--- src/rtl/pwm_measure_sequencer.sv ---
// rtl/pwm_measure_sequencer.sv - PWM pulse-width measurement sequencer with LOW/MID/HIGH classification
//
// Arms on enable, throws away any pulse already in progress, then times the high
// phase of each following pulse and reports it once per pulse. Also flags pulses
// that saturate the width counter and reports a periodic timeout when no rising
// edge arrives while armed.
//
// Ports:
//   clk          system clock
//   rst          synchronous reset, active-high
//   enable_in    measurement enable (asynchronous, synchronized here)
//   pwm_in       PWM signal under test (asynchronous, synchronized here)
//   width_out    last measured high time in clk cycles
//   width_valid  one-cycle strobe: new result on width_out / level_* / overflow
//   level_high   last result above HIGH_COUNTER_VALUE
//   level_low    last result below LOW_COUNTER_VALUE
//   overflow     last result saturated at MAX_COUNTER_VALUE
//   timeout      one-cycle strobe: no rising edge for TIMEOUT_CYCLES while armed
//   busy         high in every state except IDLE
module pwm_measure_sequencer #(
    parameter int MAX_COUNTER_VALUE  = 2000,
    parameter int HIGH_COUNTER_VALUE = 1900,
    parameter int LOW_COUNTER_VALUE  = 1100,
    parameter int TIMEOUT_CYCLES     = 25000,
    parameter int CNT_W              = 11
) (
    input  logic             clk,
    input  logic             rst,
    input  logic             enable_in,
    input  logic             pwm_in,
    output logic [CNT_W-1:0] width_out,
    output logic             width_valid,
    output logic             level_high,
    output logic             level_low,
    output logic             overflow,
    output logic             timeout,
    output logic             busy
);

    localparam int TO_W = (TIMEOUT_CYCLES > 1) ? $clog2(TIMEOUT_CYCLES) : 1;

    localparam logic [CNT_W-1:0] MAX_C  = CNT_W'(MAX_COUNTER_VALUE);
    localparam logic [CNT_W-1:0] HIGH_C = CNT_W'(HIGH_COUNTER_VALUE);
    localparam logic [CNT_W-1:0] LOW_C  = CNT_W'(LOW_COUNTER_VALUE);
    localparam logic [TO_W-1:0]  TO_LAST = TO_W'(TIMEOUT_CYCLES - 1);

    typedef enum logic [2:0] {
        IDLE,
        ARM,
        WAIT_RISE,
        MEASURE,
        REPORT
    } state_t;

    state_t state, state_n;

    logic             enable_sync1, enable_s;
    logic             pwm_sync1, pwm_s, pwm_d;
    logic             rise;

    logic [CNT_W-1:0] cnt, cnt_n;
    logic             ovf_flag, ovf_flag_n;
    logic [TO_W-1:0]  tcnt, tcnt_n;

    logic [CNT_W-1:0] width_n;
    logic             valid_n, high_n, low_n, overflow_n, timeout_n, busy_n;

    assign rise = pwm_s & ~pwm_d;

    always_comb begin
        state_n    = state;
        cnt_n      = cnt;
        ovf_flag_n = ovf_flag;
        tcnt_n     = tcnt;
        width_n    = width_out;
        high_n     = level_high;
        low_n      = level_low;
        overflow_n = overflow;
        valid_n    = 1'b0;
        timeout_n  = 1'b0;

        if (!enable_s) begin
            // Dropping enable abandons any measurement silently; the last
            // result stays on the outputs.
            state_n    = IDLE;
            cnt_n      = '0;
            ovf_flag_n = 1'b0;
            tcnt_n     = '0;
        end else begin
            case (state)
                IDLE: begin
                    tcnt_n  = '0;
                    state_n = ARM;
                end
                ARM, WAIT_RISE: begin
                    if (state == WAIT_RISE && rise) begin
                        state_n    = MEASURE;
                        cnt_n      = CNT_W'(1);
                        ovf_flag_n = 1'b0;
                        tcnt_n     = '0;
                    end else begin
                        // ARM only leaves once the input is low, so a pulse
                        // already in progress is never measured.
                        if (state == ARM && !pwm_s) begin
                            state_n = WAIT_RISE;
                        end
                        if (tcnt == TO_LAST) begin
                            tcnt_n     = '0;
                            timeout_n  = 1'b1;
                            width_n    = '0;
                            high_n     = 1'b0;
                            low_n      = 1'b0;
                            overflow_n = 1'b0;
                        end else begin
                            tcnt_n = tcnt + 1'b1;
                        end
                    end
                end
                MEASURE: begin
                    // pwm_d is always high here, so a low pwm_s is the falling
                    // edge; it wins over saturation in the same cycle.
                    if (!pwm_s) begin
                        state_n = REPORT;
                    end else if (cnt == MAX_C) begin
                        state_n    = REPORT;
                        ovf_flag_n = 1'b1;
                    end else begin
                        cnt_n = cnt + 1'b1;
                    end
                end
                REPORT: begin
                    width_n    = cnt;
                    valid_n    = 1'b1;
                    high_n     = (cnt > HIGH_C);
                    low_n      = (cnt < LOW_C);
                    overflow_n = ovf_flag;
                    cnt_n      = '0;
                    ovf_flag_n = 1'b0;
                    state_n    = ARM;
                end
                default: begin
                    state_n = IDLE;
                end
            endcase
        end

        busy_n = (state_n != IDLE);
    end

    always_ff @(posedge clk) begin
        if (rst) begin
            enable_sync1 <= 1'b0;
            enable_s     <= 1'b0;
            pwm_sync1    <= 1'b0;
            pwm_s        <= 1'b0;
            pwm_d        <= 1'b0;
            state        <= IDLE;
            cnt          <= '0;
            ovf_flag     <= 1'b0;
            tcnt         <= '0;
            width_out    <= '0;
            width_valid  <= 1'b0;
            level_high   <= 1'b0;
            level_low    <= 1'b0;
            overflow     <= 1'b0;
            timeout      <= 1'b0;
            busy         <= 1'b0;
        end else begin
            enable_sync1 <= enable_in;
            enable_s     <= enable_sync1;
            pwm_sync1    <= pwm_in;
            pwm_s        <= pwm_sync1;
            pwm_d        <= pwm_s;
            state        <= state_n;
            cnt          <= cnt_n;
            ovf_flag     <= ovf_flag_n;
            tcnt         <= tcnt_n;
            width_out    <= width_n;
            width_valid  <= valid_n;
            level_high   <= high_n;
            level_low    <= low_n;
            overflow     <= overflow_n;
            timeout      <= timeout_n;
            busy         <= busy_n;
        end
    end

endmodule

--- config.mk ---
export PLATFORM = ihp-sg13g2
export DESIGN_NAME = pwm_measure_sequencer
export DESIGN_NICKNAME = d
export VERILOG_FILES = /design/src/rtl/pwm_measure_sequencer.sv
export SDC_FILE = /design/constraint.sdc
export NUM_CORES = 1
export LEC_CHECK = 0
export BUFFER_PORTS_ARGS = -buffer_cell sg13g2_buf_2
export CORE_UTILIZATION = 41
export DETAILED_ROUTE_END_ITERATION = 10
export GPL_TIMING_DRIVEN = 0
export PLACE_DENSITY = 0.56
export SLEW_MARGIN = 0
export SYNTH_ARGS = -nofsm -noshare
export SYNTH_HDL_FRONTEND = slang
export SYNTH_SLANG_ARGS = --single-unit
--- constraint.sdc ---
create_clock -name clk -period 1.8 [get_ports clk]
set_clock_uncertainty 0.2 [all_clocks]
set_input_delay 0.18 -clock clk [delete_from_list [all_inputs] [get_ports clk]]
set_output_delay 0.18 -clock clk [all_outputs]
set_load 0.01 [all_outputs]
# After elaboration in Yosys (flattened, before gate mapping)
# Cells that the tools add are included.
# word_totals
wordCells	78
regBits	52
out_inout_bits	17
inputBits	4
# classes
n_lt_le_gt_ge	2
muxes	27
addsub	2
n_bitwise	4
eq_ne	12
reduce_logical	15
# ops
cell	count
11-bit two-way mux	5
11-bit case mux with 3 select lines	1
15-bit two-way mux	2
15-bit case mux with 2 select lines	1
11-bit case mux with 2 select lines	1
15-bit by 1-bit adder with 15-bit output, second input constant	1
15-bit equality test, second input constant	1
3-bit two-way mux	5
2-bit != test, second input constant	6
4-bit AND reduction	3
11-bit by 1-bit adder with 11-bit output, second input constant	1
11-bit equality test, second input constant	1
11-bit > comparator, second input constant	1
11-bit less-than comparator, second input constant	1
3-bit case mux with 3 select lines	1
1-bit two-way mux	7
3-bit by 2-bit equality test with 1-bit output, second input constant	2
1-bit case mux with 2 select lines	3
3-bit nonzero test	2
2-bit OR reduction	3
2-bit nonzero test	2
4-bit OR reduction	1
3-bit by 1-bit equality test with 1-bit output, second input constant	1
3-bit equality test, second input constant	1
6 further kinds	9

# Logic depth before layout (Yosys ltp)
# Gate-level depths: netlist (run 1).
# logic_depth
ltp_word	7
ltp_mapped	8
ltp_nobuf	5

# Worst setup path after synthesis (run 1)
# No wires, ideal clock.
# synth_path
kind	reg2reg
start	reg tcnt[0]
end	reg level_high
stages_incl_launch_ff	6
period_less_slack_ns	1.280
setup_time_ns	0.122
arrival_ns	0.958
path_slack_ns	0.520
required_time_ns	1.478
path_buffers	0
path_cell_list	dfrbpq_1 -> and3_2 -> and4_1 -> nand3_1 -> a21oi_2 -> mux2_1
# synth_via
elab_chain_cells	3
# synth_rtl
element	line	source
from (decl)	63	logic [TO_W-1:0] tcnt, tcnt_n;
from (signal assigned)	177	tcnt <= tcnt_n;
15-bit equality test	107	if (tcnt == TO_LAST) begin
2-bit != test (no source line)	-	
4-bit AND reduction (no source line)	-	
to (signal assigned)	180	level_high <= high_n;
to (decl)	33	output logic level_high,
# Every way passes these cells.
# A chain may end at the register's enable or synchronous reset.

# Worst setup path in the final report (run 1)
# layout_path
start	reg state[1]
end	reg width_out[5]
# layout_via
elab_chain_cells	4
elab_cells_between_ends	10
cone_classes	5 x eq/ne; 1 x mux; 4 x reduce/logical
# layout_rtl
element	line	source
from (decl)	55	state_t state, state_n;
from (signal assigned)	174	state <= state_n;
3-bit by 2-bit equality test with 1-bit output or 3-bit by 1-bit equality test with 1-bit output (tied branches)	90, 96	
2-bit OR reduction or 1-bit logical AND (tied branches)	90, 96	
2-bit != test (no source line) or 2-bit nonzero test (tied branches)	-	
4-bit AND reduction (no source line)	-	
to (signal assigned)	178	width_out <= width_n;
to (decl)	31	output logic [CNT_W-1:0] width_out,
# Several ways; a longest one is shown, not always the timed one.

==> results of run 1 <==
## synthesized netlist by cell type, types with 5 or more instances
master / count / area share
inv_1: 16 / 0.017
nand2_1: 52 / 0.073
nand2b_1: 7 / 0.012
and2_1: 6 / 0.011
nand3_1: 14 / 0.025
and3_1: 5 / 0.012
a21oi_1: 26 / 0.046
dfrbpq_1: 52 / 0.50
nor2_1: 24 / 0.034
nor2b_1: 12 / 0.021
buf_1: 6 / 0.0085
o21ai_1: 34 / 0.060
nand4_1: 6 / 0.013
nor3_1: 13 / 0.023
nor4_1: 6 / 0.013
## registers in the layout, indices dropped and copies added, names as in the netlist
signal and cells:
pwm_d 1, cnt 11, enable_sync1 1, timeout 1, ovf_flag 1, tcnt 15, busy 1, level_high 1
width_out 11, state 3, pwm_sync1 1, width_valid 1, enable_s 1, pwm_s 1, overflow 1, level_low 1
## final timing paths
| kind | from | end | slack (ns) | depth (start not counted) |
|---|---|---|---|---|
| setup / recovery | state[1]$_SDFF_PP0_ | width_out[5]$_SDFFE_PP0P_ | 0.16 | 9 |
| hold / removal | rst | tcnt[2]$_SDFFE_PP0P_ | 0.04 | 5 |
| setup reg to reg | state[1]$_SDFF_PP0_ | width_out[5]$_SDFFE_PP0P_ | 0.16 | 9 |
| hold reg to reg | pwm_sync1$_SDFF_PP0_ | pwm_s$_SDFF_PP0_ | 0.06 | 1 |
## logic make-up (layout without fill, tap and decap cells)
kind of cell / after synthesis / after routing / synth area share
AND/OR/NAND/NOR: 167 / 167 / 0.293
AO/OA/AOI/OAI: 72 / 72 / 0.136
flip-flops: 52 / 52 / 0.496
buffers and inverters: 31 / 79 / 0.0519
XOR/XNOR: 4 / 4 / 0.0113
multiplexers: 3 / 3 / 0.0106
other: 1 / 52 / 0.00141
## metal layers
metal,vias up,track usage,share of wire,wire [um]
Metal3,20,0.110,0.50,4650
Metal1,1325,-,-,-
Metal5,-,0,0,0
Metal4,0,0,0.010,96
Metal2,1078,0.140,0.49,4510
## worst min-delay path, cell delays in order
cell and delay (ns):
buf_2 0.06, nor2b_1 0.03, buf_2 0.08, nand2_1 0.04, o21ai_1 0.05
## power groups by stage
stage / registers (uW) / clock network, uW / logic (uW)
3_5_place_dp: 1590 / 0 / 45.0
2_1_floorplan: 1590 / 0 / 31.8
3_3_place_gp: 1590 / 0 / 42.1
5_1_grt: 1560 / 517 / 56.1
4_1_cts: 1560 / 472 / 47.7
6_report: 1560 / 449 / 48.7
## layout make-up
type / instances / share of cell area
sequential: 52 / 0.427
multi-input combinational: 246 / 0.388
tie: 52 / 0.0632
timing repair buffer: 35 / 0.0520
buffer: 15 / 0.0301
clock buffer: 9 / 0.0219
inverter: 16 / 0.0146
clock inverter: 4 / 0.00365
## through the flow
stage / hold slack, ns / area, um2 / utilization / total power, uW
5_1_grt: 0.0408 / 5970 / 0.489 / 2130
4_1_cts: 0.0345 / 5950 / 0.487 / 2080
2_1_floorplan: 0.0464 / 5510 / - / 1620
3_5_place_dp: 0.0495 / 5760 / 0.472 / 1630
6_report: 0.0369 / 5970 / 0.489 / 2060
3_3_place_gp: 0.0491 / 5690 / 0.466 / 1630
## timing repair
action / in CTS / in global routing
endpoints found under the setup margin: 0 / 8
hold buffers: 2 / 0
hold endpoints to repair: 2 / 0
setup buffers: 0 / 3
gates resized for setup: 0 / 1
==> results.md, run 1 <==
- The chip height is 147 um.
- The max-slew violation count came to 0.
- The gate family responsible for the most delay along the worst path is buffers and inverters.
- Across the VDD grid, the largest voltage drop is 3.26 mV.
- The total of flip-flops plus latches after synthesis is 52.
- Traced cell by cell, the critical path runs through buf_8 > buf_1 > nor2b_2 > a21o_1 > nand3_1 > a21oi_2 > buf_8 > buf_2 > o21ai_1.
- For this run, design rule violations remaining after detail routing come to 0.
- Power spread over the standard cell area amounts to 345 nW/um2.
- The final weighted congestion of routability-driven global placement is 0.462.
- The number of antenna violations at the first check in global routing is 0.
- The largest single stage delay on the critical path is 0.21 ns.
- The count of nets after finishing is 431.
- The core region is 12200 um2.
- Across the whole layout, storage elements account for 2550 um2.
- Derived from the worst setup path, the maximum achievable clock frequency is 610 MHz.
- The worst slack at placement is 0.0370 ns.
- The max-fanout violation count is 0.
- The synthesized instance count is 330.
- The routed wire length is 9250 um.
- At the pin with the least slew margin, the transition time is 0.324 ns.
- The via-per-instance ratio is 5.65.
- The clock period could shrink to 1.64 ns.
- Setup repair after global routing left no endpoint under its margin.
- The maximum number of pins on one net before global-route repair is 9.
- Synthesis instantiated 35 different standard cells from the library.
- The internal portion of the total power is 1770 uW.
- The number of hold violations in the final report is 0.
- Across all setup checks in the final design, the least slack found is 0.161 ns.
- The clock reaches the later pin of the worst-skew pair after 0.24 ns.
- The path type of the worst min-delay path is in -> reg.
- The length of the first detailed-routing pass in iterations is 4.
- The initial core utilization is 0.421.
- The share of total power dissipated in combinational logic is 0.024.
- The post-DP HPWL is 7030 um.
- The cell with the biggest individual delay on the critical path is dfrbpq_1.
- Row generation in the floorplan step produced 29 rows.
- The post-synthesis area per instance is 15.6 um2.
- The multi-input combinational cells in the finished layout cover a total of 2320 um2.
- The number of fill cells is 755.
- The total via count in the routed design is 2423.
- In the final layout, the share of cells above drive strength 1 is 0.105.
- The reported net switching power is 294 uW.
- The post-route fraction of the period consumed by the critical path is 0.911.
- The number of placed instances, taps included, is 411.
- The sum of buffers and inverters on the critical path is 4.
- The number of H-tree levels is 3.
- The relative slew slack is 0.871.
- The repair_antennas step left the layout with diodes totalling 0.
- The cell sitting at the root of the clock tree is a buf_4.
- The area of the mapped netlist is 5140 um2.
- The count of max-cap constraint violations is 0.
- For the final routed database, the setup TNS stands at 0 ns.
- The detail route stage leaves a number of antenna-violating nets equal to 0.
- In the layout the commonest cells are 52 x nand2_1, 52 x dfrbpq_1, 52 x tiehi, 34 x o21ai_1, 26 x a21oi_1.
- The number of global-route vias before repair is 2598.
- 21 I/O pins were placed.
- After detailed routing, the average wire length per cell comes to 21.6 um.
- Tap insertion was completed with 0 tapcells.
- The worst setup path is launched from a flop.
- Across every metal layer, demand over resource in global routing totals 0.0618.
- The clock group share of total power is 0.218.
- The worst setup path category is reg -> reg.
- Of the synthesized area, sequential elements account for 0.496.
- From left edge to right edge, the die measures 147 um.
- The CTS tree is built.
- For this run, the number of standard cells in the final layout without fillers is 429.
- The critical path arrival is 1.56 ns.
- For this run the aggregate overflow at the end of global routing stands at 0.
- The flow ran to the end, and the final reports show no timing, DRC or antenna violations.
- STA classifies the critical path endpoint as a flop.
- The number of CTS-inserted buffers is 9.
- The clock net in this run drives a total of 52 sinks.
- Setup violations remaining at the end of the flow were counted as 0.
- Of the total power, the share spent switching nets is 0.143.
- The static leakage is 0.405 uW.
- In this run, the number of DRC markers left after iteration 0 of detailed routing was 140.
- The layout-stage area growth over the synthesis result is 16.2%.
- The maximum fanout along the worst path is 8.
- The most common flop cell mapped by yosys is dfrbpq_1.
- The cell that appears most often on the critical path is buf_8.
- For this run, the number of Yosys warnings is 1.
- The wire length of the first global-routing pass is 15300 um.
- The worst-case clock buffer depth is 2.
- The number of I/O port buffers is 20.
- After clock tree synthesis, the clock-pin slew on the worst setup and hold paths is 0.05 ns.
- The floorplan step defined a die boundary enclosing 21600 um2.
- Of the total power, registers draw 0.758.
- Data on the critical path is required at its endpoint by 1.72 ns.
No activity file was read; power rests on OpenSTA's default activity.
==> run 2, diff against run 1 <==
--- a/config.mk
+++ b/config.mk
@@ -9,7 +9,7 @@
 export CORE_UTILIZATION = 41
 export DETAILED_ROUTE_END_ITERATION = 10
 export GPL_TIMING_DRIVEN = 0
-export PLACE_DENSITY = 0.56
+export PLACE_DENSITY = 0.59
 export SLEW_MARGIN = 0
 export SYNTH_ARGS = -nofsm -noshare
 export SYNTH_HDL_FRONTEND = slang
==> run 2 against run 1 <==
Against the previous run: via count is 0.74% higher; core utilization fell by 0.18 points; sequential cell count unchanged; highest routed layer unchanged.
==> results.md, run 2 (synthesized netlist as in run 1, its figures left out) <==
- The flow ran to the end, and the final reports show no timing, DRC or antenna violations.
- The wire length on Metal4 is 178 um (+85%).
- The time the final worst path needs with I/O delays and setup is 1.67 ns (+0.0339 ns).
- The sum of negative setup slack is 0 ns (unchanged).
- The chip height is 147 um (unchanged).
- The number of antenna violations at the first check in global routing is 0 (unchanged).
- The CTS tree is built.
- The nature of the critical path startpoint is a flop.
- The number of standard-cell rows in the floorplan came to 29 (unchanged).
- The required time of the worst setup path is 1.72 ns (about the same).
- The count of pins on the block boundary is 21 (unchanged).
- The library cells used most frequently in the layout, excluding fill and tap cells, are 52 x nand2_1, 52 x dfrbpq_1, 52 x tiehi, 34 x o21ai_1, 26 x a21oi_1.
- The fraction of final layout cells sized beyond drive strength 1 is 0.106 (+0.000739).
- The register-to-register setup slack is 0.13 ns (-0.03 ns).
- Setup repair after global routing left no endpoint under its margin.
- The relative slew slack is 0.875 (+0.00453).
- The cell area power density is 346 nW/um2 (+0.11%).
- The worst hold path cell count is 5 (unchanged).
- The final routed wire length divided by cell count is 20.7 um (-4.0%).
- The clock insertion delay at the later pin of the skew report was 0.24 ns (about the same).
- Tracing the worst setup path back leads to its startpoint at state[1]$_SDFF_PP0_.
- The endpoint identified for the worst register-to-register timing path is width_out[6]$_SDFFE_PP0P_.
- The max-fanout violation count is 0 (unchanged).
- The setup slack after layout came to 0.127 ns (-0.0339 ns).
- The width of the die is 147 um (unchanged).
- The endpoint of the worst hold-timing path is tcnt[4]$_SDFFE_PP0P_.
- The number of diodes added for antenna fixing is 0 (unchanged).
- The number of failing setup endpoints in the final timing report is 0 (unchanged).
- The post-route fraction of the period consumed by the critical path came to 0.929 (+0.0188).
- The number of fill cells was 750 (-0.66%).
- The largest registers in the layout are tcnt x15, cnt x11, width_out x11.
- The worst hold path begins at rst.
- The wire length of the first global-routing pass was 14800 um (-3.4%).
- The endpoint kind of the worst setup timing path is a flop.
- The total number of tap cells is 0 (unchanged).
- The wire length the detailed router placed on Metal2 is 4180 um (-7.3%).
- The critical path arrival came to 1.59 ns (+0.03 ns).
- The tightest min-delay check is of the in -> reg type.
- The overall fraction of global-route tracks in use is 0.0599 (-0.00186).
- The worst slack at placement is 0.0608 ns (+0.0238 ns).
- The core footprint is 12200 um2 (unchanged).
- The actual slew at the worst max-slew pin is 0.313 ns (-0.0114 ns).
- The maximum number of pins on one net before global-route repair is 9 (unchanged).
- The worst hold slack is 0.0237 ns (-0.0132 ns).
- The post-DP HPWL is 6790 um (-3.4%).
- The routed wire length came to 8820 um (-4.6%).
- The max-slew violation count is 0 (unchanged).
- The total via count in the routed design is 2441 (+0.74%).
- The count of nets after finishing is 428 (-0.70%).
- The overall power consumption is 2060 uW (-0.25%).
- The worst ir drop on vdd came to 5.40 mV (+66%).
- The number of hold violations in the final report is 0 (unchanged).
- The count of max-cap constraint violations is 0 (unchanged).
- From synthesis to final layout, the design area changed by 15.8%.
- The worst-case clock buffer depth was 2 (unchanged).
- The via-per-instance ratio is 5.73 (+1.5%).
- The detailed-route DRC error count is 0 (unchanged).
- The number of CTS-inserted buffers came to 9 (unchanged).
- The first-iteration detailed-routing DRC count is 146 (+4.3%).
- The initial core utilization came to 0.421 (unchanged).
- The top register by number of flip-flops is tcnt.
- The static leakage came to 0.407 uW (+0.50%).
- The worst setup path category is reg -> reg.
- The root buffer selected by CTS is buf_4.
- The final weighted congestion of routability-driven global placement is 0.462 (-0.15%).
- The clock sink count is 52 (unchanged).
- The number of flip-flops in the largest register is 15 (unchanged).
- The clock input transition at the sequential cells of the worst setup and hold paths is 0.05 ns (about the same).
- The die area is 21600 um2 (unchanged).
- The number of global-route vias before repair is 2602 (+0.15%).
- The highest attainable clock frequency is 598 MHz (-2.0%).
- The cell count of the worst reg-to-reg path was 9 (unchanged).
- The count of antenna-violating nets left after detailed routing came to 0 (unchanged).
- The maximum fanout along the worst path is 8 (unchanged).
- The length of the first detailed-routing pass in iterations is 4 (unchanged).
- The number of I/O port buffers is 20 (unchanged).
- The Metal3 wire length is 4470 um (-3.9%).
- The worst register-to-register path begins at state[1]$_SDFF_PP0_.
- The number of H-tree levels is 3 (unchanged).
- The final global-route overflow total is 0 (unchanged).
==> run 2: changes by cell type in the layout (fill, tap and decap cells not counted), sizes merged <==
cell  before  now
buf       57   54
==> run 2: how the worst max path moves through the flow <==
stage	slack, ns	end
2_1_floorplan	0.52	level_high$_SDFFE_PP0P_
3_3_place_gp	0.31	tcnt[14]$_SDFFE_PP0P_
4_1_cts	0.06	width_out[6]$_SDFFE_PP0P_
3_5_place_dp	0.06	width_out[6]$_SDFFE_PP0P_
6_report	0.13	width_out[6]$_SDFFE_PP0P_
5_1_grt	0.01	width_out[1]$_SDFFE_PP0P_
==> run 2: area by class of cell <==
cell class              count  area, um2  area share
multi-input cells         246       2320       0.389
repair buffers             32        288      0.0485
clock buffers               9        131      0.0220
plain buffers              15        180      0.0302
tie cells                  52        377      0.0634
inverters                  16       87.1      0.0146
flip-flops and latches     52       2550       0.428
clock inverters             4       21.8     0.00366
==> run 2: critical path, stage by stage, from the launching register on <==
cell	delay, ns
dfrbpq_1	0.21
buf_8	0.08
buf_1	0.14
nor2b_2	0.16
a21o_1	0.16
nand3_1	0.11
a21oi_2	0.17
buf_8	0.12
buf_2	0.12
o21ai_1	0.09
==> run 2: what timing repair did <==
item | CTS | global route
gates resized for setup | 0 | 1
hold buffers | 2 | 0
endpoints found under the hold margin | 2 | 0
setup buffers | 0 | 0
setup endpoints to repair | 0 | 8
==> run 2: stage by stage <==
stage	cells	cell area [um2]	utilization
detailed placement	411	5760	0.472
finish	426	5950	0.487
global route	426	5950	0.487
global placement	401	5690	0.466
CTS	426	5950	0.487
floorplan	381	5510	-
==> run 2: where the power goes <==
group / internal (uW) / switching, uW
registers: 1560 / 2.05
logic: 14.4 / 33.9
clock network: 191 / 253
total: 1770 / 289
==> run 2: layer usage <==
metal   track usage  vias up  share of wire
Metal5            0        -              0
Metal3        0.105       36           0.51
Metal1            -     1321              -
Metal2        0.138     1084           0.47
Metal4     0.000858        0          0.020
==> run 3, diff against run 2 <==
--- a/config.mk
+++ b/config.mk
@@ -8,8 +8,10 @@
 export BUFFER_PORTS_ARGS = -buffer_cell sg13g2_buf_2
 export CORE_UTILIZATION = 41
 export DETAILED_ROUTE_END_ITERATION = 10
+export GPL_ROUTABILITY_DRIVEN = 0
 export GPL_TIMING_DRIVEN = 0
 export PLACE_DENSITY = 0.59
+export REMOVE_ABC_BUFFERS = 1
 export SLEW_MARGIN = 0
 export SYNTH_ARGS = -nofsm -noshare
 export SYNTH_HDL_FRONTEND = slang
==> run 3 against run 2 <==
Against the previous run: total power grew 0.31%; sequential cell count is the same; worst hold slack improved by 0.023 ns; critical path depth fell by 4; register-to-register slack improved by 0.07 ns; global-route usage increased by 0.38 points; sequential share of layout area increased by 0.84 points; cell area decreased by 1.9%; fmax is 4.2% higher; first-iteration DRC count increased by 7.5%; clock-buffer cell count unchanged; final cell count is 1.6% lower; critical endpoint is now tcnt[13]$_SDFFE_PP0P_; highest routed layer unchanged.
==> results.md, run 3 (synthesized netlist as in run 1, its figures left out) <==
- The gate family responsible for the most delay along the worst path is compound AO/OA/AOI/OAI gates.
- The proportion of power drawn by combinational gates was 0.024 (about the same).
- The overall power consumption is 2060 uW (+0.31%).
- The relative slew slack was 0.799 (-0.0767).
- The width of the die is 147 um (unchanged).
- The number of antenna violations at the first check in global routing is 0 (unchanged).
- The fraction of final layout cells sized beyond drive strength 1 is 0.0835 (-0.0221).
- The initial core utilization is 0.421 (unchanged).
- The number of CTS-inserted buffers came to 9 (unchanged).
- The number of gates resized after cts is 0 (unchanged).
- The worst hold path cell count is 3 (-2).
- The die area is 21600 um2 (unchanged).
- The reported net switching power was 295 uW (+2.3%).
- The sum of buffers and inverters on the critical path is 1 (-3).
- The core footprint was 12200 um2 (unchanged).
- The count of nets after finishing is 421 (-1.6%).
- The logic depth of the worst setup path including buffers is 5 (-4).
- The number of global-route vias before repair is 2597 (-0.19%).
- The largest registers in the layout are tcnt x15, cnt x11, width_out x11.
- The required time of the worst setup path is 1.71 ns (about the same).
- The number of I/O port buffers was 20 (unchanged).
- The number of diodes added for antenna fixing is 0 (unchanged).
- The number of hold violations in the final report was 0 (unchanged).
- The detailed-route DRC error count is 0 (unchanged).
- The total via count in the routed design came to 2453 (+0.49%).
- The number of failing setup endpoints in the final timing report came to 0 (unchanged).
- The highest attainable clock frequency was 623 MHz (+4.2%).
- The count of antenna-violating nets left after detailed routing came to 0 (unchanged).
- The cell count of the worst reg-to-reg path was 5 (-4).
- The length of the first detailed-routing pass in iterations is 4 (unchanged).
- The maximum fanout along the worst path is 8 (unchanged).
- CTS placed an instance of buf_4 at the clock tree root.
- The via-per-instance ratio is 5.85 (+2.2%).
- The top register by number of flip-flops is tcnt.
- The critical path arrival is 1.51 ns (-0.08 ns).
- The wire length the detailed router placed on Metal2 is 4480 um (+7.2%).
- The wire length on Metal4 came to 202 um (+13%).
- The switching power share of the total is 0.143 (+0.00281).
- The actual slew at the worst max-slew pin was 0.505 ns (+0.192 ns).
- The critical path is of the reg -> reg type.
- The endpoint kind of the worst setup timing path is a flop.
- The internal power summed over all cells was 1770 uW (about the same).
- The max-fanout violation count is 0 (unchanged).
- The startpoint identified for the worst register-to-register timing path is state[2]$_SDFF_PP0_.
- The clock group share of total power is 0.218 (+0.002).
- The number of H-tree levels is 3 (unchanged).
- The static leakage is 0.414 uW (+1.6%).
- The time the final worst path needs with I/O delays and setup came to 1.61 ns (-0.0670 ns).
- Tracing the worst setup path back leads to its startpoint at state[2]$_SDFF_PP0_.
- The max-slew violation count came to 0 (unchanged).
- The maximum number of pins on one net before global-route repair is 9 (unchanged).
- The worst ir drop on vdd came to 4.05 mV (-25%).
- The clock insertion delay at the later pin of the skew report is 0.24 ns (about the same).
- The count of pins on the block boundary is 21 (unchanged).
- The slowest stage of the critical path belongs to the cell a221oi_1.
- The chip height is 147 um (unchanged).
- Setup repair after global routing left no endpoint under its margin.
- The post-DP HPWL is 6830 um (+0.55%).
- In this run the worst hold path is classified as in -> reg.
- The count of max-cap constraint violations is 0 (unchanged).
- The first-iteration detailed-routing DRC count came to 157 (+7.5%).
- The final routed wire length divided by cell count is 22.0 um (+6.2%).
- The worst-case clock buffer depth was 2 (unchanged).
- The register-to-register setup slack was 0.19 ns (+0.07 ns).
- The cell area power density was 353 nW/um2 (+2.3%).
- STA classifies the critical path startpoint as a flop.
- The total instance count after detailed placement came to 402 (-2.2%).
- The longest individual stage delay on the worst path is 0.37 ns (+0.16 ns).
- The number of flip-flops in the largest register is 15 (unchanged).
- The total number of tap cells came to 0 (unchanged).
- The sequential group share of total power is 0.758 (-0.003).
- The post-route fraction of the period consumed by the critical path is 0.892 (-0.0372).
- The layout-stage area growth over the synthesis result is 13.6%.
- The overall fraction of global-route tracks in use is 0.0637 (+0.00376).
- The non-filler instance count after layout was 419 (-1.6%).
- The library cells used most frequently in the layout, excluding fill and tap cells, are 52 x nand2_1, 52 x dfrbpq_1, 52 x tiehi, 34 x o21ai_1, 26 x a21oi_1.
- The run finished with clean final reports.
- The routed wire length came to 9220 um (+4.4%).
- The signal on the critical path passes through buf_1 > nand2b_2 > a221oi_1 > nand3b_1 > a22oi_1.
- TritonCTS built the clock tree.
- The final global-route overflow total was 0 (unchanged).
- The clock sink count was 52 (unchanged).
- The Metal3 wire length is 4530 um (+1.5%).
- The number of standard-cell rows in the floorplan was 29 (unchanged).
- The worst hold path begins at rst.
- The clock input transition at the sequential cells of the worst setup and hold paths is 0.06 ns (about the same).
- The wire length of the first global-routing pass was 15700 um (+6.2%).
- The worst hold slack is 0.0465 ns (+0.0228 ns).
==> run 3: area by class of cell <==
class | count | area [um2]
clock buffer | 9 | 131
multi-input combinational | 246 | 2320
inverter | 16 | 87.1
sequential | 52 | 2550
clock inverter | 4 | 21.8
fill | 743 | 6370
tie | 52 | 377
timing repair buffer | 40 | 354
==> run 3: power by group through the flow <==
stage	Clock (uW)	Sequential, uW	Combinational [uW]
after floorplan	0	1590	26.7
after global placement	0	1590	36.9
after detailed placement	0	1590	43.3
after CTS	475	1560	47.4
after global routing	525	1560	56.2
final	450	1560	49.1
==> run 3: path summary, 6_finish.rpt <==
| path | endpoint |
|---|---|
| max | tcnt[13]$_SDFFE_PP0P_ |
| min | level_high$_SDFFE_PP0P_ |
| max reg2reg | tcnt[13]$_SDFFE_PP0P_ |
| min reg2reg | enable_s$_SDFF_PP0_ |
==> run 3: worst min-delay path: stages <==
cell	delay [ns]
buf_2	0.08
nor3_1	0.07
mux2_1	0.12
==> run 3: through the flow <==
stage / utilization / worst slack, ns / TNS [ns] / cell area [um2]
4_1_cts: 0.478 / 0.204 / 0 / 5840
6_report: 0.478 / 0.194 / 0 / 5840
3_5_place_dp: 0.461 / 0.000179 / 0 / 5630
3_3_place_gp: 0.451 / -0.116 / -1.29 / 5510
5_1_grt: 0.478 / 0.0245 / 0 / 5840
2_1_floorplan: - / 0.398 / 0 / 5330
==> run 3: timing repair <==
action | 4_1_cts | 5_1_grt
endpoints found under the hold margin | 3 | 0
setup buffers | 1 | 0
hold buffers | 3 | 0
setup endpoints to repair | 2 | 0
==> run 3: layer usage <==
metal   up-vias  global-route usage  share of wire
Metal1     1308                   -              -
Metal2     1106               0.150           0.49
Metal3       39               0.109           0.49
Metal4        0                   0          0.022
Metal5        -                   0              0
